`src/rtl/rob_alloc_ctrl_pkg.sv`:
```
// Shared constants and FSM state type for the ROB slot allocator.
package rob_alloc_ctrl_pkg;

  localparam int unsigned ROB_SLOTS      = 16;
  localparam int unsigned ROB_IDX_BITS   = 4;
  localparam int unsigned ARCH_BITS      = 32;
  localparam int unsigned FLUSH_CNT_BITS = 4;

  typedef enum logic {
    ST_RUN     = 1'b0,
    ST_RECOVER = 1'b1
  } alloc_state_e;

endpackage

```
`src/rtl/rob_alloc_ctrl_ptr_ctr.sv`:
```
// Wrap-around ROB pointer with synchronous clear; used for both head and tail.
module rob_ptr_ctr #(
  parameter int unsigned W = rob_alloc_ctrl_pkg::ROB_IDX_BITS
) (
  input  logic         clk,
  input  logic         rst,
  input  logic         clr,
  input  logic         inc,
  output logic [W-1:0] ptr
);

  always_ff @(posedge clk) begin
    if (rst || clr) begin
      ptr <= '0;
    end else if (inc) begin
      ptr <= ptr + W'(1);
    end
  end

endmodule

```
`src/rtl/rob_alloc_ctrl.sv`:
```
// In-order ROB slot allocator: grants tail indices, tracks occupancy, recovers after flush.
// Optional ROB_ALLOC_STATS_EN adds stall_cnt and peak_occ statistics outputs.
module rob_alloc_ctrl #(
  parameter int unsigned ROB_SLOTS    = rob_alloc_ctrl_pkg::ROB_SLOTS,
  parameter int unsigned ROB_IDX_BITS = rob_alloc_ctrl_pkg::ROB_IDX_BITS,
  parameter int unsigned FLUSH_CYCLES = 2
) (
  input  logic                    clk,
  input  logic                    rst,
  input  logic                    flush,
  input  logic                    alloc_valid,
  output logic                    alloc_ready,
  output logic [ROB_IDX_BITS-1:0] alloc_idx,
  input  logic                    commit,
  output logic [ROB_IDX_BITS:0]   occupancy,
  output logic                    rob_empty,
  output logic                    rob_full,
  output logic                    underflow
`ifdef ROB_ALLOC_STATS_EN
  ,
  output logic [31:0]             stall_cnt,
  output logic [ROB_IDX_BITS:0]   peak_occ
`endif
);

  import rob_alloc_ctrl_pkg::*;

  localparam logic [ROB_IDX_BITS:0]   OCC_FULL = (ROB_IDX_BITS+1)'(ROB_SLOTS);
  localparam logic [ROB_IDX_BITS:0]   OCC_ONE  = (ROB_IDX_BITS+1)'(1);
  localparam logic [FLUSH_CNT_BITS-1:0] FLUSH_LOAD = FLUSH_CNT_BITS'(FLUSH_CYCLES);
  localparam logic [FLUSH_CNT_BITS-1:0] CNT_ONE    = FLUSH_CNT_BITS'(1);

  alloc_state_e                state, state_next;
  logic [FLUSH_CNT_BITS-1:0]   flush_cnt, cnt_next;
  logic [ROB_IDX_BITS:0]       occ_next;
  logic [ROB_IDX_BITS-1:0]     head;
  logic                        fire, commit_ok;

  assign fire      = alloc_valid && alloc_ready;
  assign commit_ok = commit && (occupancy != '0);
  assign rob_empty = (occupancy == '0);
  assign rob_full  = (occupancy == OCC_FULL);

  rob_ptr_ctr #(.W(ROB_IDX_BITS)) u_tail (
    .clk (clk),
    .rst (rst),
    .clr (flush),
    .inc (fire),
    .ptr (alloc_idx)
  );

  rob_ptr_ctr #(.W(ROB_IDX_BITS)) u_head (
    .clk (clk),
    .rst (rst),
    .clr (flush),
    .inc (commit_ok),
    .ptr (head)
  );

  always_comb begin
    occ_next   = occupancy;
    state_next = state;
    cnt_next   = flush_cnt;
    if (flush) begin
      occ_next   = '0;
      state_next = ST_RECOVER;
      cnt_next   = FLUSH_LOAD;
    end else begin
      if (fire && !commit_ok) begin
        occ_next = occupancy + OCC_ONE;
      end else if (!fire && commit_ok) begin
        occ_next = occupancy - OCC_ONE;
      end
      if (state == ST_RECOVER) begin
        if (flush_cnt <= CNT_ONE) begin
          state_next = ST_RUN;
          cnt_next   = '0;
        end else begin
          cnt_next = flush_cnt - CNT_ONE;
        end
      end
    end
  end

  // alloc_ready is precomputed from next-state values so it is a pure register output.
  always_ff @(posedge clk) begin
    if (rst) begin
      state       <= ST_RUN;
      flush_cnt   <= '0;
      occupancy   <= '0;
      alloc_ready <= 1'b1;
      underflow   <= 1'b0;
    end else begin
      state       <= state_next;
      flush_cnt   <= cnt_next;
      occupancy   <= occ_next;
      alloc_ready <= (state_next == ST_RUN) && (occ_next != OCC_FULL);
      if (commit && (occupancy == '0)) begin
        underflow <= 1'b1;
      end
    end
  end

`ifdef ROB_ALLOC_STATS_EN
  always_ff @(posedge clk) begin
    if (rst) begin
      stall_cnt <= '0;
      peak_occ  <= '0;
    end else begin
      if (alloc_valid && !alloc_ready && (stall_cnt != '1)) begin
        stall_cnt <= stall_cnt + 32'd1;
      end
      if (occ_next > peak_occ) begin
        peak_occ <= occ_next;
      end
    end
  end
`endif

  // Pointer distance must always agree with the occupancy count (mod ROB_SLOTS).
  ptr_consistent: assert property (@(posedge clk) disable iff (rst)
    (alloc_idx - head) == occupancy[ROB_IDX_BITS-1:0]);

endmodule
```
`config.mk`:
```
export PLATFORM = ihp-sg13g2
export DESIGN_NAME = rob_alloc_ctrl
export DESIGN_NICKNAME = d
export VERILOG_FILES = /design/src/rtl/rob_alloc_ctrl_pkg.sv /design/src/rtl/rob_alloc_ctrl_ptr_ctr.sv /design/src/rtl/rob_alloc_ctrl.sv
export SDC_FILE = /design/constraint.sdc
export NUM_CORES = 1
export LEC_CHECK = 0
export ABC_AREA = 0
export BUFFER_PORTS_ARGS = -buffer_cell sg13g2_buf_4
export CELL_PAD_IN_SITES_DETAIL_PLACEMENT = 0
export CELL_PAD_IN_SITES_GLOBAL_PLACEMENT = 2
export CORE_MARGIN = 25
export CORE_UTILIZATION = 32
export DETAILED_ROUTE_END_ITERATION = 12
export PLACE_DENSITY_LB_ADDON = 0.1
export SETUP_SLACK_MARGIN = 0.5
export SKIP_LAST_GASP = 1
export SYNTH_ARGS = -nofsm -noshare
export SYNTH_HDL_FRONTEND = slang
export SYNTH_SLANG_ARGS = --single-unit
```
`constraint.sdc`:
```
create_clock -name clk -period 1.1 [get_ports clk]
set_clock_uncertainty 0.1 [all_clocks]
set_input_delay 0.11 -clock clk [delete_from_list [all_inputs] [get_ports clk]]
set_output_delay 0.11 -clock clk [all_outputs]
set_load 0.01 [all_outputs]
```
# Word-level counts from Yosys, hierarchy flattened
# Cells that the tools add are included.
# classes
n_addsub	4
magnitude_cmp	1
eq_ne	2
mux	9
bitwise_logic	1
reduce_logical	13
# ops
operator	count
2-to-1 mux 5 bit	3
logical AND 1 bit	6
adder 5 x 1 -> 5 bit, second input constant	1
== test 5 bit, second input constant	1
zero test 5 bit	1
inequality test 5 bit, second input constant	1
nonzero test 5 bit	1
subtractor 5 x 1 -> 5 bit, second input constant	1
adder 4 x 1 -> 4 bit, second input constant	1
<= comparator 4 x 1 -> 1 bit, second input constant	1
2-to-1 mux 2 bit	2
2-to-1 mux 4 bit	1
subtractor 4 x 1 -> 4 bit, second input constant	1
2-to-1 mux 1 bit	3
zero test 1 bit	2
nonzero test 2 bit	1
OR reduction 2 bit	1
logical OR 1 bit	1
NOT 1 bit	1
# totals
reg_bits	16
inputBits	5
output_inout_bits	13
wordCells	37

# Depth between registers and ports, before layout
# Gate-level depths: netlist of the first run.
# logic_depth
ltp_word	8
ltp_mapped	7
depth_no_buf	6

# By module
# Synthesis of the first run repeated with hierarchy kept, for this count alone.
# unflattened
cells_unflattened	94
hier_area_um2	1578.5
# modules_own_cells
module	n_inst	cells_each	area_per_inst_um2	seq_area_each_um2
rob_alloc_ctrl	1	78	1246.5	587.9
rob_ptr_ctr	1	16	332.0	196.0

# Worst setup path before layout of the first run
# Ideal clock, no wire load.
# synth_timing
path_type	register -> register
from	register occupancy[1]
to	register occupancy[2]
setup_ns	0.124
t_arrival_ns	0.935
t_required_ns	0.876
setup_slack_ns	-0.058
path_stages_with_launch	7
path_buffers	0
synth_period_minus_slack_ns	1.158
cell_sequence	dfrbpq_1 -> or4_2 -> o21ai_1 -> nor4_1 -> nor2_1 -> xor2_1 -> nor2_1
# synth_via
elab_chain_len	6
word_cells_on_any_way	10
cone_classes	add/sub (2); mux (3); reduce/logical (5)
# synth_rtl
item	line	rtl
start, declared	rob_alloc_ctrl.sv:15	output logic [ROB_IDX_BITS:0] occupancy,
start signal, assigned	rob_alloc_ctrl.sv:96	occupancy <= occ_next;
parallel branches: the longest is 4 deep, another holds subtractor 5 x 1 -> 5 bit	--	
2-to-1 mux 5 bit (*)	rob_alloc_ctrl.sv:69	if (fire && !commit_ok) begin
2-to-1 mux 5 bit (*)	rob_alloc_ctrl.sv:64	if (flush) begin
# Mark *: on every way between the ends.
# A chain may end at the register's enable or synchronous reset.

# Final worst setup path of the first run
# layout_timing
from	register occupancy[0]
to	register occupancy[2]
# The elaborated chain is that of the path after synthesis.

==> reports/results.ini, run 1 <==
[run_status]
status=finished, violations left
violations=negative hold slack, negative setup slack

[setup_path]
crit_arrival_ns=1.10
slowest_delay_ns=0.25
crit_path_end_kind=flip-flop
crit_buf_inv=0
cp_top_family=simple AND/OR/NAND/NOR gates
crit_required_ns=1.06
crit_path_top_delay_cell=or4_2
start_kind=flip-flop
crit_top_cell=nor2_1
crit_path_cell_trace=or4_2 > o21ai_1 > nor4_1 > nor2_1 > xor2_1 > nor2_1
path_class=flip-flop to flip-flop
crit_fanout=4

[global_route]
antenna_found_initial=0
grt_first_pass_wirelength_mm=5.788
grt-ovfl-total=0
grt_pass1_vias=994
grt_max_degree=9
grtUsageTotal=0.03599

[drt]
route.detailed.drc=0
ant_nets=0
dr.pass1.iters=4
drt_iter0_markers=43
metal3_length_mm=1.543
metal2_length_mm=2.001
wl_metal4_um=73
via_per_inst=5.043
routed_wl_mm=3.618
vias=943
wl_per_cell_um=19.35

[cts]
clock_latency_ns=0.18
cts.path.max_buffers=2
htreeDepth=2
cts_buffers=5
root_buffer=buf_4
clock_sinks=16
path_clk_slew_ns=0.04
cts_tree=done

[sta]
relSlewSlack=0.9388
drv_fanout=0
drv_slew=0
period_needed_ns=1.133
max_freq_mhz=882.6
layout_setup_ws_ns=-0.03302
holdWs_ns=-0.03674
post-route-period-util=1.030
setup_viol=5
tightest_slew_ns=0.1534
rsz0062_at_grt=yes
hold_viol_final=3

[synth]
synthesis.area_mm2=0.001647
yosys_warnings=1
ys_types=28
avgSynthCellArea_um2=15.84
synth_seq_cells=16
synthCells=104
yosysSeqAreaShare=0.4758

[final_layout]
finish.utilization=0.5469
final_cell_mix=buf_1 (36), nor2_1 (18), tiehi (16), buf_4 (16), dfrbpq_2 (15)
layout.nets=191
area_delta_synth_final_pct=60.46
mostFrequentLayoutCell=buf_1
final_cells=187
nFillCells=295
drive_gt1_frac=0.3636
num_antenna_cells=0

[pwr]
p_per_area_mw_per_mm2=504.0
ir_worst_vdd_mv=3.699
p_leak_nw=152.0
power_mw=1.332

[run]
cap_violations=0

[place]
place_inst=148
place_ws_ns=-0.03535
gp_congestion=0.4721
hpwl_mm=2.450
port_buffers=17

[floorplan]
fp.coreArea_mm2=0.004834
die-area_mm2=0.01482
row_count=18
start_util=0.3408
tapCellCount=0
ioPinCount=18
die_h_um=121.8
fp.dieW_um=121.8

[worst_hold_path]
hold_path_class=primary input to flip-flop

==> metrics by stage <==
step	setup TNS [ns]	cell area [um2]
floorplan	-0.07138	1840
global placement	-0.01138	2128
detailed placement	-0.06967	2128
CTS	-0.1032	2495
global route	-0.6030	2644
finish	-0.1184	2644
==> power by group <==
part / switching [mW] / internal, mW
clock network: 0.142 / 0.197
logic: 0.0770 / 0.0950
registers: 0.0108 / 0.810
total: 0.230 / 1.10
==> sequential cells by signal, indices dropped and copies added, names as in the netlist <==
register     cells
occupancy        5
flush_cnt        4
underflow        1
alloc_ready      1
state            1
u_tail.ptr       4
==> routing by layer <==
layer / global-route usage / vias up / share of wire
Metal1: - / 519 / -
Metal2: 0.09376 / 411 / 0.55
Metal3: 0.05456 / 13 / 0.43
Metal4: 0.0003233 / 0 / 0.020
Metal5: 0 / - / 0
==> cell families (layout without fill, tap and decap cells) <==
logic type	after synthesis	count (layout)	synth area share
flip-flops	16	16	0.4758
XOR/XNOR	9	9	0.07930
AND/OR/NAND/NOR	49	49	0.2654
AO/OA/AOI/OAI	17	17	0.09912
other	1	16	0.004405
buffers and inverters	10	78	0.05396
multiplexers	2	2	0.02203
==> worst paths after layout <==
kind                            depth (start not counted)            to  slack [ns]         start
worst min-delay path                                    2  flush_cnt[1]       -0.04           rst
worst min register to register                          2  flush_cnt[3]        0.21  flush_cnt[3]
worst max-delay path                                    6  occupancy[2]       -0.03  occupancy[0]
worst max register to register                          6  occupancy[2]       -0.03  occupancy[0]
==> worst register-to-register path, stage delays in order, from the launching register on <==
cell	delay [ns]
dfrbpq_2	0.20
or4_2	0.25
o21ai_1	0.15
nor4_1	0.07
nor2_1	0.08
xor2_1	0.12
nor2_1	0.04
==> area by class of cell <==
cell class	count	area, um2	area share
clock buffer	8	94.35	0.03569
inverter	5	27.22	0.01030
multi-input combinational	77	845.5	0.3198
sequential	16	811.0	0.3068
tie	16	116.1	0.04393
timing repair buffer	65	749.3	0.2835
==> synthesized netlist by cell type, drive strengths merged <==
library cell,n,area share
nor2,19,0.084
dfrbpq,16,0.48
a21oi,10,0.055
nor3,10,0.055
buf,5,0.037
inv,5,0.017
o21ai,5,0.028
xnor2,5,0.044
nor4,4,0.026
xor2,4,0.035
nand2,3,0.013
mux2,2,0.022
nand2b,2,0.011
nand3,2,0.011
nand4,2,0.013
or4,2,0.019
a21o,1,0.0077
a221oi,1,0.0088
and2,1,0.0055
and3,1,0.0077
nor2b,1,0.0055
or2,1,0.0055
or3,1,0.0088
tiehi,1,0.0044
==> what timing repair did <==
item	in CTS	in global routing
setup buffers	20	11
pin swaps	3	6
resized for setup	27	13
setup endpoints to repair	29	29
hold endpoints to repair	4	4
No activity file was read; power rests on OpenSTA's default activity.
==> inputs of run 2 (changes only) <==
- CORE_UTILIZATION: 32 -> 35
- RECOVER_POWER: not set -> 100
- clock period: 1.1 -> 1.2 ns (I/O delays scaled with it)
==> run 2 against run 1 <==
The run ends with negative setup slack unresolved. Hold slack better by 0.12 ns. Design area grew 1.2%. Core utilization grew 6.4 points. Clock-buffer cell count did not move. Clock power shrank 28%. Sequential power is 9.3% lower. Maximum frequency down 5.7%. Critical path depth increased by 1. Routed wire length increased by 8.1%. First-iteration DRC count up 120%. Highest routed layer unchanged.
==> reports/results.ini, run 2 (same netlist as run 1, synthesis figures left out) <==
[pwr]
ir_worst_vdd_mv=4.449
power_mw=1.154
p_leak_nw=121.5
p_per_area_mw_per_mm2=431.6

[place]
port_buffers=17
gp_congestion=0.4883
place_ws_ns=0.04846
hpwl_mm=2.532

[run]
cap_violations=0

[floorplan]
row_count=17
ioPinCount=18
start_util=0.3761
fp.coreArea_mm2=0.004380
die_h_um=118.6
die-area_mm2=0.01407
fp.dieW_um=118.6
tapCellCount=0

[sta]
period_needed_ns=1.202
relSlewSlack=0.9319
post-route-period-util=1.002
rsz0062_at_grt=yes
hold_viol_final=0
setup_viol=1
finalSetupTns_ns=-0.002134
tightest_slew_ns=0.1707
holdWs_ns=0.08741
drv_slew=0
layout_setup_ws_ns=-0.002134
drv_fanout=0
max_freq_mhz=831.9

[run_status]
violations=negative setup slack
status=finished, violations left

[global_route]
grt_pass1_vias=919
grt-ovfl-total=0
antenna_found_initial=0
grt_max_degree=9
grt_first_pass_wirelength_mm=6.012
grtUsageTotal=0.03928

[setup_path]
crit_required_ns=1.18
crit_arrival_ns=1.18
cp-endpoint=occupancy[2]
start_kind=flip-flop
worst_setup_path_startpoint=occupancy[0]
path_class=flip-flop to flip-flop
timing.rr.start=occupancy[0]
crit_fanout=4
reg2reg_slack_ns=-0.002
r2r_cells=7
r2r_end=occupancy[2]
crit_path_end_kind=flip-flop

[final_layout]
regMostFlops=occupancy
ff_latch_area_um2=800.2
layout.nets=187
final_cell_mix=buf_1 (34), tiehi (16), nor2_1 (14)
nFillCells=260
finish.utilization=0.6106
multiInputGateArea_um2=929.0
num_antenna_cells=0
drive_gt1_frac=0.3825
top_regs=occupancy: 5 flops, flush_cnt: 4 flops, u_tail.ptr: 4 flops
largest_register_ff_count=5
mostFrequentLayoutCell=buf_1
area_delta_synth_final_pct=62.34

[cts]
htreeDepth=2
clock_latency_ns=0.20
clock_sinks=16
cts_buffers=5
cts.path.max_buffers=2
root_buffer=buf_2
cts_tree=done
path_clk_slew_ns=0.05

[drt]
via_per_inst=5.153
routed_wl_mm=3.911
wl_per_cell_um=21.37
vias=943
dr.pass1.iters=4
route.detailed.drc=0
ant_nets=0
drt_iter0_markers=96

[worst_hold_path]
hold_path_class=primary input to flip-flop

run 2: cell count changes in the layout (fill, tap and decap cells not counted), moves of 4 or more:
cell,change
dfrbpq_1,+6
nor2_2,+4
buf_4,-8
nor4_1,-4
nor4_2,+4
dfrbpq_2,-6
nor2_1,-4
run 2: per-stage QoR:
| stage | cell area [um2] | instances |
|---|---|---|
| after floorplan | 1833 | 119 |
| after global placement | 2070 | 141 |
| after detailed placement | 2070 | 141 |
| after CTS | 2462 | 171 |
| after global routing | 2674 | 183 |
| final | 2674 | 183 |
run 2: timing repair:
item	CTS	global route
setup buffers	21	12
hold endpoints to repair	3	0
pin swaps	6	10
resized for setup	30	25
endpoints found under the setup margin	29	29
hold buffers	1	0
run 2: routing by layer:
metal   wire, um  part of all wire  GRT usage  vias to the layer above
Metal1         -                 -          -                      509
Metal4        72             0.018          0                        0
Metal3      1482              0.38    0.05458                       20
Metal2      2356              0.60     0.1092                      414
Metal5         0                 0          0                        -
run 2: worst max-delay path, cell delays in order (launching register included):
cell and delay, ns:
dfrbpq_2 0.21, or4_2 0.26, o21ai_1 0.12, buf_1 0.11, nor4_2 0.04, nor2_1 0.08
xor2_1 0.12, nor2_1 0.04
run 2: where the power goes:
| part | internal [mW] | switching [mW] | total [mW] |
|---|---|---|---|
| Clock | 0.110 | 0.135 | 0.245 |
| Sequential | 0.736 | 0.00927 | 0.745 |
| Combinational | 0.0855 | 0.0783 | 0.164 |
run 2: worst min-delay path by stage:
| stage | start | end | slack, ns | cells after the start |
|---|---|---|---|---|
| floorplan | rst | flush_cnt[1] | 0.07 | 1 |
| global placement | rst | underflow | 0.16 | 2 |
| detailed placement | rst | underflow | 0.17 | 2 |
| CTS | flush | flush_cnt[1] | 0.07 | 3 |
| global route | flush | state | 0.09 | 3 |
| finish | flush | flush_cnt[1] | 0.09 | 3 |
run 2: final cells by class:
cell class	count	area share
sequential	16	0.2992
inverter	5	0.01018
clock buffer	8	0.02510
multi-input combinational	77	0.3474
timing repair buffer	61	0.2748
tie	16	0.04342
==> inputs of run 3 (changes only) <==
- CORE_UTILIZATION: 35 -> 37
- CTS_BUF_LIST: not set -> sg13g2_buf_8
==> run 3 against run 2 <==
The flow now finishes without violations. Core utilization decreased by 2.2 points. Routed wire length decreased by 13%. Worst setup slack better by 0.056 ns. Design area is 6.4% lower. Clock power grew 90%. Hold slack worse by 0.067 ns. Sequential power rose by 0.8%. Flip-flop and latch count is the same. Sequential share of layout area is 2.2 points higher. Critical path type unchanged. Largest cell class unchanged. Largest power group unchanged. Highest routed layer unchanged.
==> reports/results.ini, run 3 (same netlist as run 1, synthesis figures left out) <==
[sta]
post-route-period-util=0.9547
drv_slew=0
setup_viol=0
hold_viol_final=0
tightest_slew_ns=0.1807
relSlewSlack=0.9279
drv_fanout=0
rsz0062_at_grt=yes
period_needed_ns=1.146
max_freq_mhz=872.8
layout_setup_ws_ns=0.05432

[setup_path]
crit_required_ns=1.11
crit_path_top_delay_cell=or4_2
crit_fanout=6
path_class=flip-flop to flip-flop
crit_path_cell_trace=or4_2 > o21ai_1 > nor4_1 > nor2_1 > xor2_1 > nor2_1
crit_top_cell=nor2_1
crit_path_end_kind=flip-flop
start_kind=flip-flop
slowest_delay_ns=0.25
crit_arrival_ns=1.06

[cts]
holdBufCountCts=0
path_clk_slew_ns=0.02
cts_tree=done
clock_latency_ns=0.13
clock_sinks=16
cts_buffers=5
root_buffer=buf_8
cts.path.max_buffers=2
htreeDepth=2

[final_layout]
postLayoutCellArea_mm2=0.002504
drive_gt1_frac=0.3787
largest_register_ff_count=5
top_regs=occupancy: 5 flops, flush_cnt: 4 flops, u_tail.ptr: 4 flops
num_antenna_cells=0
layout.nets=173
finish.utilization=0.5882
regMostFlops=occupancy
area_delta_synth_final_pct=51.98
final_cell_mix=buf_1 (18), nor2_1 (17), tiehi (16)
final_cells=169
mostFrequentLayoutCell=buf_1

[drt]
route.detailed.drc=0
wl_per_cell_um=20.15
ant_nets=0
routed_wl_mm=3.405
vias=873
dr.pass1.iters=4
via_per_inst=5.166
drt_iter0_markers=45

[pwr]
clockPowerShare=0.344
p_per_area_mw_per_mm2=541.3
p_leak_nw=125.4
pwr-share-seq=0.554
ir_worst_vdd_mv=9.930
sw_frac_of_total=0.1694
p_switching_mw=0.2296
internal-power_mw=1.126
pwr-share-comb=0.102

[place]
place_ws_ns=0.06078
hpwl_mm=2.401
port_buffers=17
gp_congestion=0.4821
place_inst=141
placed_cell_area_mm2=0.002068

[floorplan]
fp.coreArea_mm2=0.004257
die_h_um=116.7
fp.dieW_um=116.7
start_util=0.3870
ioPinCount=18
row_count=17
tapCellCount=0
die-area_mm2=0.01363

[global_route]
grt_pass1_vias=917
grtUsageTotal=0.03588
grt-ovfl-total=0
grt_first_pass_wirelength_mm=5.572
grt_max_degree=9
antenna_found_initial=0

[run_status]
status=complete, no violations

[run]
cap_violations=0

[worst_hold_path]
hold_path_class=primary input to flip-flop

-- run 3: cell types whose count changed in the layout (fill, tap and decap cells not counted), moves of 3 or more --
cell	change
buf_1	-16
buf_2	-4
nor2_1	+3
nor2_2	-3
nor4_1	+4
buf_4	+5
nor4_2	-4
inv_1	+3
buf_8	-3
-- run 3: through the flow --
step | hold WS, ns | power [mW] | setup TNS [ns]
after CTS | 0.01843 | 1.351 | 0
after detailed placement | 0.1615 | 0.8649 | 0
after global routing | 0.01605 | 1.405 | -0.05963
after global placement | 0.1601 | 0.8642 | 0
after floorplan | 0.07268 | 0.8281 | 0
final | 0.02009 | 1.355 | 0
-- run 3: path summary, 6_finish.rpt --
check	slack [ns]	cells after the start	startpoint	to
hold reg to reg	0.18	2	underflow	underflow
hold / removal	0.02	2	rst	flush_cnt[1]
setup / recovery	0.05	6	occupancy[1]	occupancy[2]
setup reg to reg	0.05	6	occupancy[1]	occupancy[2]
-- run 3: critical path, delay by kind of cell (launching register included) --
family,cells,cell delay [ns]
and+or+nand+nor,4,0.45
AOI/OAI and AO/OA,1,0.18
xor gates and xnor gates,1,0.11
DFF,1,0.20
-- run 3: layer usage --
metal	up-vias	track usage	routed length (um)
Metal1	484	-	-
Metal5	-	0	0
Metal2	378	0.09660	2015
Metal4	0	0.001361	63
Metal3	11	0.05128	1326
-- run 3: final cells by class --
type	count	area (um2)
clock inverters	3	16.33
fillers	243	1753
multi-input cells	77	874.5
repair buffers	47	547.9
inverters	5	27.22
tie cells	16	116.1
clock buffers	5	117.9
flip-flops and latches	16	803.8
-- run 3: power groups by stage --
stage	clock [mW]	combinational, mW	sequential, mW
6_report	0.466	0.139	0.751
5_1_grt	0.498	0.155	0.752
4_1_cts	0.472	0.128	0.751
3_5_place_dp	0	0.108	0.757
3_3_place_gp	0	0.108	0.757
2_1_floorplan	0	0.0706	0.757
-- run 3: repair_timing --
item                                    CTS  global route
setup buffers                            15             5
endpoints found under the setup margin   23            22
pin swaps                                 5             9
resized for setup                        18            17
